`src/rtl/s_16bit_unfold.sv`:
```
// s_16bit_unfold: streaming inverse of the 16->8 bit XOR fold.
// Rebuilds {fold ^ lo, lo} for the a and b paths and presents the words
// through a small registered output buffer with valid/ready handshakes.
// Optional build macro: UNFOLD_SIG_EN adds an 8-bit running pop signature.
module s_16bit_unfold #(
  parameter int DEPTH = 2,
  parameter int CNT_W = 16
) (
  input  logic             clk,
  input  logic             rst_n,
  input  logic             in_valid,
  output logic             in_ready,
  input  logic [7:0]       aa,
  input  logic [7:0]       bb,
  input  logic [7:0]       a_lo,
  input  logic [7:0]       b_lo,
  output logic             out_valid,
  input  logic             out_ready,
  output logic [15:0]      a,
  output logic [15:0]      b,
`ifdef UNFOLD_SIG_EN
  output logic [7:0]       sig,
`endif
  output logic [CNT_W-1:0] word_cnt
);

  localparam int PTR_W = $clog2(DEPTH);
  localparam int OCC_W = $clog2(DEPTH + 1);

  // High half recovered from the fold: no carries, plain bitwise XOR.
  function automatic logic [7:0] unfold_hi(input logic [7:0] fold, input logic [7:0] lo);
    return fold ^ lo;
  endfunction

  // Re-fold of a 16-bit word back to its 8-bit XOR signature.
  function automatic logic [7:0] fold16(input logic [15:0] w);
    return w[15:8] ^ w[7:0];
  endfunction

  logic [15:0]      mem_a_r [DEPTH];
  logic [15:0]      mem_b_r [DEPTH];
  logic [PTR_W-1:0] rd_ptr_r;
  logic [PTR_W-1:0] wr_ptr_r;
  logic [OCC_W-1:0] occ_r;
  logic             out_valid_r;
  logic             in_ready_r;
  logic [15:0]      a_r;
  logic [15:0]      b_r;
  logic [CNT_W-1:0] word_cnt_r;

  logic             accept_s;
  logic             pop_s;
  logic             bypass_s;
  logic [15:0]      in_a_s;
  logic [15:0]      in_b_s;
  logic [OCC_W-1:0] occ_next_s;
  logic [PTR_W-1:0] rd_next_s;
  logic [15:0]      head_a_next_s;
  logic [15:0]      head_b_next_s;

  assign accept_s = in_valid & in_ready_r;
  assign pop_s    = out_valid_r & out_ready;
  assign in_a_s   = {unfold_hi(aa, a_lo), a_lo};
  assign in_b_s   = {unfold_hi(bb, b_lo), b_lo};

  // Next occupancy, read pointer and the word that becomes the head next cycle.
  always_comb begin
    occ_next_s    = occ_r;
    rd_next_s     = rd_ptr_r;
    bypass_s      = 1'b0;
    head_a_next_s = a_r;
    head_b_next_s = b_r;
    case ({accept_s, pop_s})
      2'b10:   occ_next_s = occ_r + OCC_W'(1);
      2'b01:   occ_next_s = occ_r - OCC_W'(1);
      default: occ_next_s = occ_r;
    endcase
    if (pop_s) begin
      rd_next_s = rd_ptr_r + PTR_W'(1);
    end else begin
      rd_next_s = rd_ptr_r;
    end
    // The incoming word lands on the next read slot only if the buffer drains
    // to nothing this cycle; the memory write is not visible yet, so bypass it.
    if (accept_s && ((occ_r == OCC_W'(0)) || ((occ_r == OCC_W'(1)) && pop_s))) begin
      bypass_s = 1'b1;
    end else begin
      bypass_s = 1'b0;
    end
    if (occ_next_s == OCC_W'(0)) begin
      head_a_next_s = a_r;              // empty: keep the last popped word
      head_b_next_s = b_r;
    end else if (bypass_s) begin
      head_a_next_s = in_a_s;
      head_b_next_s = in_b_s;
    end else begin
      head_a_next_s = mem_a_r[rd_next_s];
      head_b_next_s = mem_b_r[rd_next_s];
    end
  end

  // Buffer storage and write pointer.
  always_ff @(posedge clk or negedge rst_n) begin
    if (!rst_n) begin
      for (int i = 0; i < DEPTH; i++) begin
        mem_a_r[i] <= 16'h0000;
        mem_b_r[i] <= 16'h0000;
      end
      wr_ptr_r <= {PTR_W{1'b0}};
    end else if (accept_s) begin
      mem_a_r[wr_ptr_r] <= in_a_s;
      mem_b_r[wr_ptr_r] <= in_b_s;
      wr_ptr_r          <= wr_ptr_r + PTR_W'(1);
    end else begin
      wr_ptr_r <= wr_ptr_r;
    end
  end

  // Read pointer, occupancy, handshake flags and registered head outputs.
  always_ff @(posedge clk or negedge rst_n) begin
    if (!rst_n) begin
      rd_ptr_r    <= {PTR_W{1'b0}};
      occ_r       <= {OCC_W{1'b0}};
      out_valid_r <= 1'b0;
      in_ready_r  <= 1'b1;
      a_r         <= 16'h0000;
      b_r         <= 16'h0000;
    end else begin
      rd_ptr_r    <= rd_next_s;
      occ_r       <= occ_next_s;
      out_valid_r <= (occ_next_s != OCC_W'(0));
      in_ready_r  <= (occ_next_s != OCC_W'(DEPTH));
      a_r         <= head_a_next_s;
      b_r         <= head_b_next_s;
    end
  end

  // Count of accepted words, wrapping naturally at 2^CNT_W.
  always_ff @(posedge clk or negedge rst_n) begin
    if (!rst_n) begin
      word_cnt_r <= {CNT_W{1'b0}};
    end else if (accept_s) begin
      word_cnt_r <= word_cnt_r + CNT_W'(1);
    end else begin
      word_cnt_r <= word_cnt_r;
    end
  end

`ifdef UNFOLD_SIG_EN
  logic [7:0] sig_r;

  // Running signature of every popped word, comparable to the transmit fold.
  always_ff @(posedge clk or negedge rst_n) begin
    if (!rst_n) begin
      sig_r <= 8'h00;
    end else if (pop_s) begin
      sig_r <= sig_r ^ fold16(a_r) ^ fold16(b_r);
    end else begin
      sig_r <= sig_r;
    end
  end

  assign sig = sig_r;
`endif

  assign in_ready  = in_ready_r;
  assign out_valid = out_valid_r;
  assign a         = a_r;
  assign b         = b_r;
  assign word_cnt  = word_cnt_r;

endmodule

```
`config.mk`:
```
export PLATFORM = ihp-sg13g2
export DESIGN_NAME = s_16bit_unfold
export DESIGN_NICKNAME = d
export VERILOG_FILES = /design/src/rtl/s_16bit_unfold.sv
export SDC_FILE = /design/constraint.sdc
export NUM_CORES = 1
export LEC_CHECK = 0
export BUFFER_PORTS_ARGS = -buffer_cell sg13g2_buf_2
export CAP_MARGIN = 25
export CORE_AREA = 18 18 231 128
export DETAILED_ROUTE_END_ITERATION = 6
export DIE_AREA = 0 0 249 146
export PLACE_DENSITY = 0.66
export SYNTH_ARGS = -nofsm -noshare
export SYNTH_HDL_FRONTEND = slang
export SYNTH_SLANG_ARGS = --single-unit
```
`constraint.sdc`:
```
create_clock -name clk -period 2 [get_ports clk]
set_clock_uncertainty 0.1 [all_clocks]
set_input_delay 0.2 -clock clk [delete_from_list [all_inputs] [get_ports clk]]
set_output_delay 0.2 -clock clk [all_outputs]
set_load 0.02 [all_outputs]
```
* Yosys cells after proc, flatten, opt, wreduce, memory -nomap -nowiden
Index checks and enable logic that the tools add are counted.
** Word-level totals
- Flip-flop bits (word level) :: 118
- Input port bits :: 36
- Output and inout port bits :: 50
- Logic and storage cells :: 52
** Cells by class
- Add/sub/neg operators :: 5
- Order comparisons :: 3
- Equality and inequality tests :: 4
- Mux-type cells :: 15
- Bitwise operators :: 6
- Reductions and logical operators :: 7
** Operators with widths (count)
- $mux 16 :: 9
- $bwmux 32 :: 2
- $add 16x1->16 const B :: 1
- $demux 16 s1 :: 1
- $xor 8x8->8 :: 2
- $eq 2x1->1 const B :: 2
- $ge 2x2->1 const B :: 2
- $logic_not 2->1 :: 2
- $not 1->2 :: 2
- $pmux 2 s2 :: 1
- $logic_and 1x1->1 :: 3
- $add 1x1->1 const B :: 2
- $add 2x1->2 const B :: 1
- $and 1x1->1 :: 2
- $eq 2x2->1 const B :: 1
- $lt 2x1->1 const B :: 1
- $mux 1 :: 2
- $ne 2x2->1 const B :: 1
- $reduce_bool 2->1 :: 1
- $sub 2x1->2 const B :: 1
- $logic_or 1x1->1 :: 1

* Logic depth before layout (Yosys ltp)
Gate-level depths: netlist of the first run.
- Depth after elaboration :: 7
- Gate-level depth with buffers :: 8
- Depth with buffers taken out :: 5

* Worst setup path before layout of the first run
OpenSTA, ideal clock, no wires.
- Path kind :: register -> register
- From :: register out_valid_r, in the netlist out_valid
- To :: register a_r[11], in the netlist a[11]
- Setup time :: 0.122 ns
- Data arrival time :: 1.043 ns
- Required time :: 1.778 ns
- Setup slack :: 0.735 ns
- Stages on the path, launching flop included :: 8
- Path buffers :: 2
- Clock period less this slack :: 1.265 ns
- Cell sequence :: dfrbpq_1 > nand2_2 > xor2_1 > buf_4 > buf_4 > mux2_1 > mux2_1 > mux2_1
** Between the ends
- Longest elaborated chain between the ends :: 7
- Elaborated cells between the ends (all ways) :: 15
- Classes of those cells :: 2 x eq/ne; 7 x mux; 2 x bitwise; 4 x reduce/logical
** Ends and longest elaborated chain
- start, declared :: line 45 : logic out_valid_r;
- start signal, assigned :: line 131 : out_valid_r <= (occ_next_s != OCC_W'(0));
- $and 1x1->1 * :: line 62 : assign pop_s = out_valid_r & out_ready;
- $mux 1 :: line 78 : if (pop_s) begin
- $not 1->2 (implied by the code) :: line 97 : head_a_next_s = mem_a_r[rd_next_s];
- $mux 16 (implied by the code) (3 in series) :: line 97
- $mux 16 :: line 93 : end else if (bypass_s) begin
- end signal, assigned :: line 133 : a_r <= head_a_next_s;
- end, declared :: line 47 : logic [15:0] a_r;
Every way passes the cells marked *; elsewhere a longest branch is shown, timed or not. The select of a mux whose other input is x is not followed.
A chain may end at the register's enable or synchronous reset.

* Final worst setup path of the first run
- From :: register out_valid_r, in the netlist out_valid
- To :: register a_r[3], in the netlist a[3]
The elaborated chain is that of the path after synthesis.

==> impl_metrics.env, run 1 <==
export IMPL_ys_warn_count=1
export IMPL_wl_metal3_um=7750
export IMPL_finalWirelength_um=17000
export IMPL_cp_max_fo=8
export IMPL_drive_gt1_share_pct=24.3
export IMPL_wl_metal4_um=38
export IMPL_via_count=3578
export IMPL_avgSynthCellArea_sq_um=23.4
export IMPL_grt_overflow=0
export IMPL_die_h_um=146
export IMPL_syn_area_sq_mm=0.0100
export IMPL_grt_pass1_vias=4078
export IMPL_crit_path_start_kind="flop"
export IMPL_worst_path_max_delay_cell="xor2_1"
export IMPL_worst_pin_slew_ns=0.391
export IMPL_rsz0062_at_grt="false"
export IMPL_track_usage_pct=6.44
export IMPL_firstDrtPassIters=4
export IMPL_hp_class="input port to flop"
export IMPL_final_nets=657
export IMPL_cp_arrival_ns=1.70
export IMPL_yosysSeqAreaShare_pct=57.6
export IMPL_ios=86
export IMPL_seqCellArea_sq_mm=0.00578
export IMPL_p_total_mw=11.6
export IMPL_max_freq_mhz=642
export IMPL_ant_nets=0
export IMPL_dp_hpwl_um=12500
export IMPL_cts_tree="done"
export IMPL_post_synth_inst_count=429
export IMPL_cts_max_path_buffers=3
export IMPL_ir_worst_vdd_mv=14.1
export IMPL_diodes=0
export IMPL_grt_max_degree=17
export IMPL_status="complete, but fails checks"
export IMPL_maxCapViolCount=0
export IMPL_cp_end_kind="flop"
export IMPL_ys_types=27
export IMPL_drv_fanout=1
export IMPL_initial_core_util_pct=44.6
export IMPL_routabilityCongestion=0.484
export IMPL_crit_top_cell="mux2_1"
export IMPL_nFillCells=1123
export IMPL_htree_levels=5
export IMPL_cts_root_buf="buf_8"
export IMPL_p_leak_nw=723
export IMPL_portBuffers=85
export IMPL_crit_type="flop to flop"
export IMPL_setup_viol=0
export IMPL_rows=28
export IMPL_powerDensity_mw_per_mm2=904
export IMPL_ys_seq_elements=118
export IMPL_finalMaxSlewViolations=0
export IMPL_final_area_sq_mm=0.0128
export IMPL_initialDrtViolationCount=140
export IMPL_tap_cells=0
export IMPL_fin_crit_ns=1.56
export IMPL_wl_per_cell_um=27.0
export IMPL_finalSetupTns_ns=0
export IMPL_die_area_sq_mm=0.0364
export IMPL_cts_sinks=118
export IMPL_clk_latency_ns=0.36
export IMPL_drc=0
export IMPL_hold_viol=0
export IMPL_drt_metal2_wl_um=9190
export IMPL_cp_required_ns=2.14
export IMPL_crit_family="multiplexers"
export IMPL_syn_num_nets=465
export IMPL_grt_pass1_wl_um=27200
export IMPL_multiInputGateArea_sq_mm=0.00372
export IMPL_cts_reportedPaths_clkPinSlew_ns=0.02
export IMPL_antenna_found_initial=0
export IMPL_cts_buffers=49
export IMPL_slew_headroom_pct=84.4
export IMPL_dpl_cell_area_sq_mm=0.0108
export IMPL_die_x_um=249
export IMPL_vias_per_cell=5.69
export IMPL_area_delta_synth_final_pct=27.4
export IMPL_max_stage_delay_ns=0.34
export IMPL_violations="fanout limit"
export IMPL_core_area_sq_mm=0.0225
export IMPL_cp_buffers_inverters=1
export IMPL_path_cells="nand2_2 -> xor2_1 -> buf_2 -> mux2_1 -> mux2_1 -> mux2_1"
export IMPL_period_share_pct=77.9
==> Yosys cell counts (all sizes together) <==
library cell | number | area (sq um)
buf | 25 | 421
inv | 22 | 120
nand3b | 1 | 12.7
nand4 | 3 | 32.7
mux2 | 128 | 2330
xor2 | 7 | 102
xnor2 | 30 | 435
o21ai | 17 | 154
nand2 | 25 | 185
dfrbpq | 118 | 5780
nor2 | 18 | 134
a21oi | 18 | 169
and4 | 1 | 14.5
nor2b | 3 | 30.8
nor3 | 4 | 43.5
nand3 | 7 | 63.5
and2 | 2 | 18.1
==> metrics by stage <==
stage	hold WS [ns]	util (%)	setup WS [ns]	instances
2_1_floorplan	0.162	-	0.735	429
3_3_place_gp	0.169	48.1	0.377	545
3_5_place_dp	0.177	48.1	0.370	545
4_1_cts	0.000639	56.8	0.437	628
5_1_grt	0.000389	56.8	0.314	629
6_report	0.00940	56.8	0.441	629
==> area by class of cell <==
cell class / instances / share of cell area, %
multi-input combinational: 264 / 29.1
timing repair buffer: 166 / 12.6
inverter: 22 / 0.936
clock buffer: 49 / 11.8
clock inverter: 10 / 0.425
sequential: 118 / 45.2
==> metal layers <==
layer   global-route usage (%)  vias to the layer above  part of all wire [%]
Metal1                       -                     1965                     -
Metal3                    11.0                       12                    46
Metal4                       0                        0                  0.22
Metal2                    15.2                     1601                    54
Metal5                       0                        -                     0
==> power breakdown <==
group	internal, mW	switching (mW)
Combinational	1.87	1.29
Clock	2.38	0.913
Sequential	4.73	0.386
Total	8.98	2.59
==> logic make-up (layout without fill, tap and decap cells) <==
logic type / Yosys count / after routing / synth area share [%]
AND/OR/NAND/NOR: 64 / 64 / 5.33
buffers and inverters: 47 / 247 / 5.38
AO/OA/AOI/OAI: 35 / 35 / 3.22
flip-flops: 118 / 118 / 57.6
XOR/XNOR: 37 / 37 / 5.35
multiplexers: 128 / 128 / 23.2
==> tightest hold or removal path: cells and delay by family <==
kind / cells / cell delay [ns]
xor gates and xnor gates: 1 / 0.12
AOI/OAI and AO/OA: 1 / 0.06
buffers and inverters: 1 / 0.06
==> cell usage in the layout (no fill, tap or decap), types with 24 or more instances in the layout <==
cell | netlist | routed
inv_1 | 22 | 32
buf_8 | 4 | 33
dlygate4sd3_1 | 0 | 25
dfrbpq_1 | 118 | 118
buf_1 | 3 | 45
nand2_1 | 24 | 24
mux2_1 | 125 | 125
buf_2 | 9 | 95
xnor2_1 | 30 | 30
==> flip-flops by register name, indices dropped and copies added, names as in the netlist, 2 cells and up <==
register,count
mem_a_r,32
mem_b_r,32
a,16
b,16
word_cnt,16
occ_r,2
==> what timing repair did <==
item | in CTS | in global routing
hold buffers | 24 | 1
gates resized for setup | 0 | 0
setup buffers | 0 | 0
endpoints found under the hold margin | 44 | 1
==> worst paths after layout <==
check | startpoint | endpoint | slack [ns] | cells after the start
worst min register to register | word_cnt[15] | word_cnt[15] | 0.18 | 1
max in group asynchronous | rst_n | word_cnt[2] | 0.89 | 5
worst min-delay path | bb[0] | mem_b_r[8] | 0.009 | 3
min in group asynchronous | rst_n | mem_b_r[1] | 0.35 | 2
worst max register to register | out_valid | a[3] | 0.44 | 6
worst max-delay path | out_valid | a[3] | 0.44 | 6
No activity file was read; power rests on OpenSTA's default activity.
==> inputs of run 2 (changes only) <==
==> constraint.sdc (replaced) <==
create_clock -name clk -period 1.5 [get_ports clk]
set_clock_uncertainty 0.1 [all_clocks]
set_input_delay 0.15 -clock clk [delete_from_list [all_inputs] [get_ports clk]]
set_output_delay 0.15 -clock clk [all_outputs]
set_load 0.02 [all_outputs]
==> impl_metrics.env, run 2 (synthesis gave the netlist of run 1 again) <==
export IMPL_rrSetupSlack_ns=0.14
export IMPL_initial_core_util_pct=44.6
export IMPL_cp_required_ns=1.64
export IMPL_crit_path_end="b[6]"
export IMPL_max_stage_delay_ns=0.18
export IMPL_grt_overflow=0
export IMPL_ios=86
export IMPL_tap_cells=0
export IMPL_setup_viol=0
export IMPL_cts_buffers=49
export IMPL_mostFrequentLayoutCells="mux2_1, dfrbpq_1, buf_2, buf_8, buf_1"
export IMPL_grt_max_degree=17
export IMPL_area_delta_synth_final_pct=30.6
export IMPL_rows=28
export IMPL_crit_path_start_kind="flop"
export IMPL_clk_latency_ns=0.36
export IMPL_hp_class="input port to flop"
export IMPL_path_depth=7
export IMPL_cts_root_buf="buf_8"
export IMPL_finalSetupTns_ns=0
export IMPL_stdcell_count=645
export IMPL_fin_crit_ns=1.36
export IMPL_violations="fanout limit"
export IMPL_drv_fanout=1
export IMPL_cts_max_path_buffers=3
export IMPL_worst_pin_slew_ns=0.230
export IMPL_die_x_um=249
export IMPL_p_leak_nw=709
export IMPL_dp_hpwl_um=12700
export IMPL_status="complete, but fails checks"
export IMPL_drive_gt1_share_pct=25.9
export IMPL_wl_per_cell_um=26.6
export IMPL_diodes=0
export IMPL_cts_setup_buffers=0
export IMPL_crit_top_cell="buf_2"
export IMPL_htree_levels=5
export IMPL_track_usage_pct=6.51
export IMPL_seqCellArea_sq_mm=0.00578
export IMPL_rr_worst_depth=7
export IMPL_drc=0
export IMPL_firstDrtPassIters=4
export IMPL_nFillCells=1109
export IMPL_core_area_sq_mm=0.0225
export IMPL_cts_sinks=118
export IMPL_via_count=3619
export IMPL_cp_max_fo=8
export IMPL_slew_headroom_pct=90.8
export IMPL_crit_family="buffers and inverters"
export IMPL_rsz0062_at_grt="false"
export IMPL_final_nets=673
export IMPL_largest_registers="mem_a_r: 32 flops, mem_b_r: 32 flops"
export IMPL_max_freq_mhz=735
export IMPL_finalWirelength_um=17200
export IMPL_routabilityCongestion=0.480
export IMPL_multiInputGateArea_sq_mm=0.00372
export IMPL_cts_repair_resized=0
export IMPL_period_share_pct=90.7
export IMPL_hold_viol=0
export IMPL_initialDrtViolationCount=143
export IMPL_final_common_cell="mux2_1"
export IMPL_portBuffers=85
export IMPL_ir_worst_vdd_mv=22.8
export IMPL_worst_path_max_delay_cell="dfrbpq_1"
export IMPL_powerDensity_mw_per_mm2=1190
export IMPL_cts_reportedPaths_clkPinSlew_ns=0.02
export IMPL_grt_pass1_vias=4100
export IMPL_die_h_um=146
export IMPL_die_area_sq_mm=0.0364
export IMPL_vias_per_cell=5.61
export IMPL_crit_path_start="out_valid"
export IMPL_antenna_found_initial=0
export IMPL_cts_tree="done"
export IMPL_cp_end_kind="flop"
export IMPL_ant_nets=0
export IMPL_cp_buffers_inverters=2
export IMPL_crit_type="flop to flop"
export IMPL_cp_arrival_ns=1.50
export IMPL_grt_pass1_wl_um=27400
export IMPL_dp_cells=553
export IMPL_maxCapViolCount=0
export IMPL_rr_startpoint="out_valid"
export IMPL_finalMaxSlewViolations=0
export IMPL_regToRegEndpoint="b[6]"
export IMPL_path_cells="nand2_2 -> nor3_1 -> a21oi_2 -> o21ai_1 -> buf_2 -> buf_2 -> mux2_1"
## run 2: changes by cell type in the layout (fill, tap and decap cells not counted)
cell,before,now
buf_2,95,98
dlygate4sd3_1,25,33
buf_1,45,39
buf_8,33,39
buf_4,1,6
## run 2: worst min-delay path by stage
stage | startpoint | end | slack, ns | cells after the start
5_1_grt | in_valid | wr_ptr_r | 0.05 | 4
6_report | in_valid | wr_ptr_r | 0.04 | 4
2_1_floorplan | rst_n | a[0] | 0.15 | 0
3_5_place_dp | mem_a_r[14] | mem_a_r[14] | 0.18 | 2
3_3_place_gp | word_cnt[15] | word_cnt[15] | 0.17 | 1
4_1_cts | in_valid | wr_ptr_r | 0.02 | 4
## run 2: repair_timing
item	4_1_cts	5_1_grt
hold buffers	33	0
endpoints found under the hold margin	70	0
endpoints found under the setup margin	0	0
## run 2: layout make-up
type / count / area share (%)
Clock inverter: 10 / 0.415
Sequential cell: 118 / 44.1
Multi-Input combinational cell: 264 / 28.4
Inverter: 22 / 0.913
Clock buffer: 49 / 11.5
Timing Repair Buffer: 182 / 14.8
## run 2: report_power, final
group / total, mW / switching (mW) / internal (mW)
Sequential: 6.82 / 0.508 / 6.31
Combinational: 4.44 / 1.75 / 2.69
Clock: 4.38 / 1.21 / 3.17
Total: 15.6 / 3.47 / 12.2
## run 2: tightest hold or removal path, cell delays in order
cell	delay, ns
buf_2	0.06
nor2b_2	0.10
buf_1	0.10
xor2_1	0.06
## run 2: per-layer routing
layer	vias to the layer above	GRT usage, %	wire length (um)
Metal5	-	0	31
Metal4	2	0	117
Metal3	16	10.8	7640
Metal2	1600	15.8	9360
Metal1	2001	-	-
## run 2: through the flow
stage | hold slack (ns) | utilization, % | power [mW] | setup WS (ns) | cell area (sq um)
after global placement | 0.170 | 49.0 | 11.2 | 0.0939 | 11000
final | 0.0404 | 58.3 | 15.6 | 0.140 | 13100
after detailed placement | 0.177 | 49.0 | 11.3 | 0.0651 | 11000
after floorplan | 0.147 | - | 10.2 | 0.235 | 10000
after CTS | 0.0225 | 58.3 | 15.8 | 0.132 | 13100
after global routing | 0.0472 | 58.3 | 16.4 | 0.0121 | 13100
==> inputs of run 3 (changes only) <==
--- a/config.mk
+++ b/config.mk
@@ -7,10 +7,10 @@
 export LEC_CHECK = 0
 export BUFFER_PORTS_ARGS = -buffer_cell sg13g2_buf_2
 export CAP_MARGIN = 25
-export CORE_AREA = 18 18 231 128
+export CORE_AREA = 18 18 211 118
 export DETAILED_ROUTE_END_ITERATION = 6
-export DIE_AREA = 0 0 249 146
-export PLACE_DENSITY = 0.66
+export DIE_AREA = 0 0 229 136
+export PLACE_DENSITY = 0.78
 export SYNTH_ARGS = -nofsm -noshare
 export SYNTH_HDL_FRONTEND = slang
 export SYNTH_SLANG_ARGS = --single-unit
==> impl_metrics.env, run 3 (synthesis gave the netlist of run 1 again) <==
export IMPL_status="complete, but fails checks"
export IMPL_violations="fanout limit"
export IMPL_mostFrequentLayoutCells="mux2_1, dfrbpq_1, buf_2, buf_8, dlygate4sd3_1"
export IMPL_switching_power_mw=3.64
export IMPL_hp_class="input port to flop"
export IMPL_cts_root_buf="buf_8"
export IMPL_crit_type="flop to flop"
export IMPL_fin_crit_ns=1.42
export IMPL_wl_metal3_um=8860
export IMPL_finalSetupTns_ns=0
export IMPL_clk_latency_ns=0.37
export IMPL_via_count=3752
export IMPL_cp_arrival_ns=1.57
export IMPL_wl_per_cell_um=29.8
export IMPL_core_area_sq_mm=0.0189
export IMPL_grt_pass1_vias=4250
export IMPL_path_depth=7
export IMPL_drive_gt1_share_pct=26.8
export IMPL_internal_power_mw=12.2
export IMPL_cts_reportedPaths_clkPinSlew_ns=0.02
export IMPL_drc=0
export IMPL_diodes=0
export IMPL_portBuffers=85
export IMPL_finalMaxSlewViolations=0
export IMPL_slew_headroom_pct=88.5
export IMPL_top_layer_used="Metal4"
export IMPL_antenna_found_initial=0
export IMPL_htree_levels=5
export IMPL_maxCapViolCount=0
export IMPL_cts_tree="done"
export IMPL_cts_max_path_buffers=3
export IMPL_ant_nets=0
export IMPL_period_share_pct=94.4
export IMPL_die_area_sq_mm=0.0311
export IMPL_hold_viol=0
export IMPL_area_delta_synth_final_pct=30.4
export IMPL_vias_per_cell=5.87
export IMPL_dp_hpwl_um=13300
export IMPL_ir_worst_vdd_mv=11.6
export IMPL_cp_buffers_inverters=2
export IMPL_die_h_um=136
export IMPL_drt_metal2_wl_um=9790
export IMPL_wl_metal4_um=368
export IMPL_worst_pin_slew_ns=0.289
export IMPL_routabilityCongestion=0.518
export IMPL_seqPwrFrac_pct=43.3
export IMPL_path_cells="nand2_2 -> xor2_1 -> buf_2 -> buf_8 -> mux2_1 -> mux2_1 -> mux2_1"
export IMPL_firstDrtPassIters=4
export IMPL_grt_overflow=0
export IMPL_track_usage_pct=8.48
export IMPL_initial_core_util_pct=53.1
export IMPL_ios=86
export IMPL_p_leak_nw=489
export IMPL_whs_path_depth=4
export IMPL_cp_max_fo=8
export IMPL_drv_fanout=1
export IMPL_max_stage_delay_ns=0.19
export IMPL_powerDensity_mw_per_mm2=1210
export IMPL_rows=26
export IMPL_crit_top_cell="mux2_1"
export IMPL_nFillCells=810
export IMPL_cp_required_ns=1.65
export IMPL_finalWirelength_um=19000
export IMPL_whs_ns=0.0727
export IMPL_final_common_cell="mux2_1"
export IMPL_worst_path_max_delay_cell="dfrbpq_1"
export IMPL_grt_pass1_wl_um=30000
export IMPL_final_nets=667
export IMPL_cp_end_kind="flop"
export IMPL_cts_sinks=118
export IMPL_cts_buffers=49
export IMPL_tap_cells=0
export IMPL_power_frac_comb_pct=28.7
export IMPL_rsz0062_at_grt="false"
export IMPL_setup_viol=0
export IMPL_crit_family="multiplexers"
export IMPL_die_x_um=229
export IMPL_largest_registers="mem_a_r: 32 flops, mem_b_r: 32 flops"
export IMPL_grt_max_degree=17
export IMPL_crit_path_start_kind="flop"
export IMPL_swShare_pct=23.0
export IMPL_p_clk_share_pct=28.0
export IMPL_max_freq_mhz=706
export IMPL_rr_worst_depth=7
export IMPL_initialDrtViolationCount=189
==> run 3: what timing repair did <==
| action | CTS | global route |
|---|---|---|
| hold endpoints to repair | 75 | 0 |
| setup buffers | 0 | 1 |
| endpoints found under the setup margin | 0 | 17 |
| resized for setup | 0 | 2 |
| hold buffers | 33 | 0 |
==> run 3: final timing paths <==
check	from	end	slack, ns
hold / removal	in_valid	word_cnt[6]	0.07
hold reg to reg	word_cnt[15]	word_cnt[15]	0.18
max in group asynchronous	rst_n	mem_b_r[18]	0.45
setup reg to reg	out_valid	a[7]	0.08
min in group asynchronous	rst_n	rd_ptr_r	0.29
setup / recovery	out_valid	a[7]	0.08
==> run 3: stage by stage <==
stage | setup slack (ns) | cell area, sq um | std cells | power, mW | util (%)
finish | 0.0836 | 13100 | 639 | 15.8 | 69.2
global route | 0.00299 | 13100 | 639 | 16.5 | 69.2
CTS | 0.0550 | 13100 | 638 | 15.9 | 69.1
detailed placement | 0.0215 | 11000 | 546 | 11.4 | 58.0
global placement | 0.0847 | 11000 | 546 | 11.2 | 58.0
floorplan | 0.235 | 10000 | 429 | 10.2 | -
==> run 3: tightest hold or removal path: stages <==
cell and delay [ns]:
buf_2 0.06, nor2b_2 0.12, nand3_1 0.11, xnor2_1 0.07
==> run 3: final cells by class <==
type	count	area (sq um)	share of cell area, %
flip-flops and latches	118	5780	44.1
multi-input cells	264	3730	28.5
repair buffers	176	1910	14.5
clock buffers	49	1500	11.5
inverters	22	120	0.915
clock inverters	10	54.4	0.416
==> run 3: power groups by stage <==
stage,clock [mW],sequential (mW),combinational (mW)
after floorplan,0,7.00,3.22
after global placement,0,6.86,4.35
after detailed placement,0,6.89,4.48
after CTS,4.46,6.88,4.56
after global routing,4.65,7.00,4.90
final,4.43,6.87,4.55
==> run 3: routing by layer <==
| layer | track usage, % | vias to the layer above |
|---|---|---|
| Metal1 | - | 1970 |
| Metal2 | 20.4 | 1745 |
| Metal3 | 14.1 | 37 |
| Metal4 | 0.264 | 0 |
| Metal5 | 0 | - |
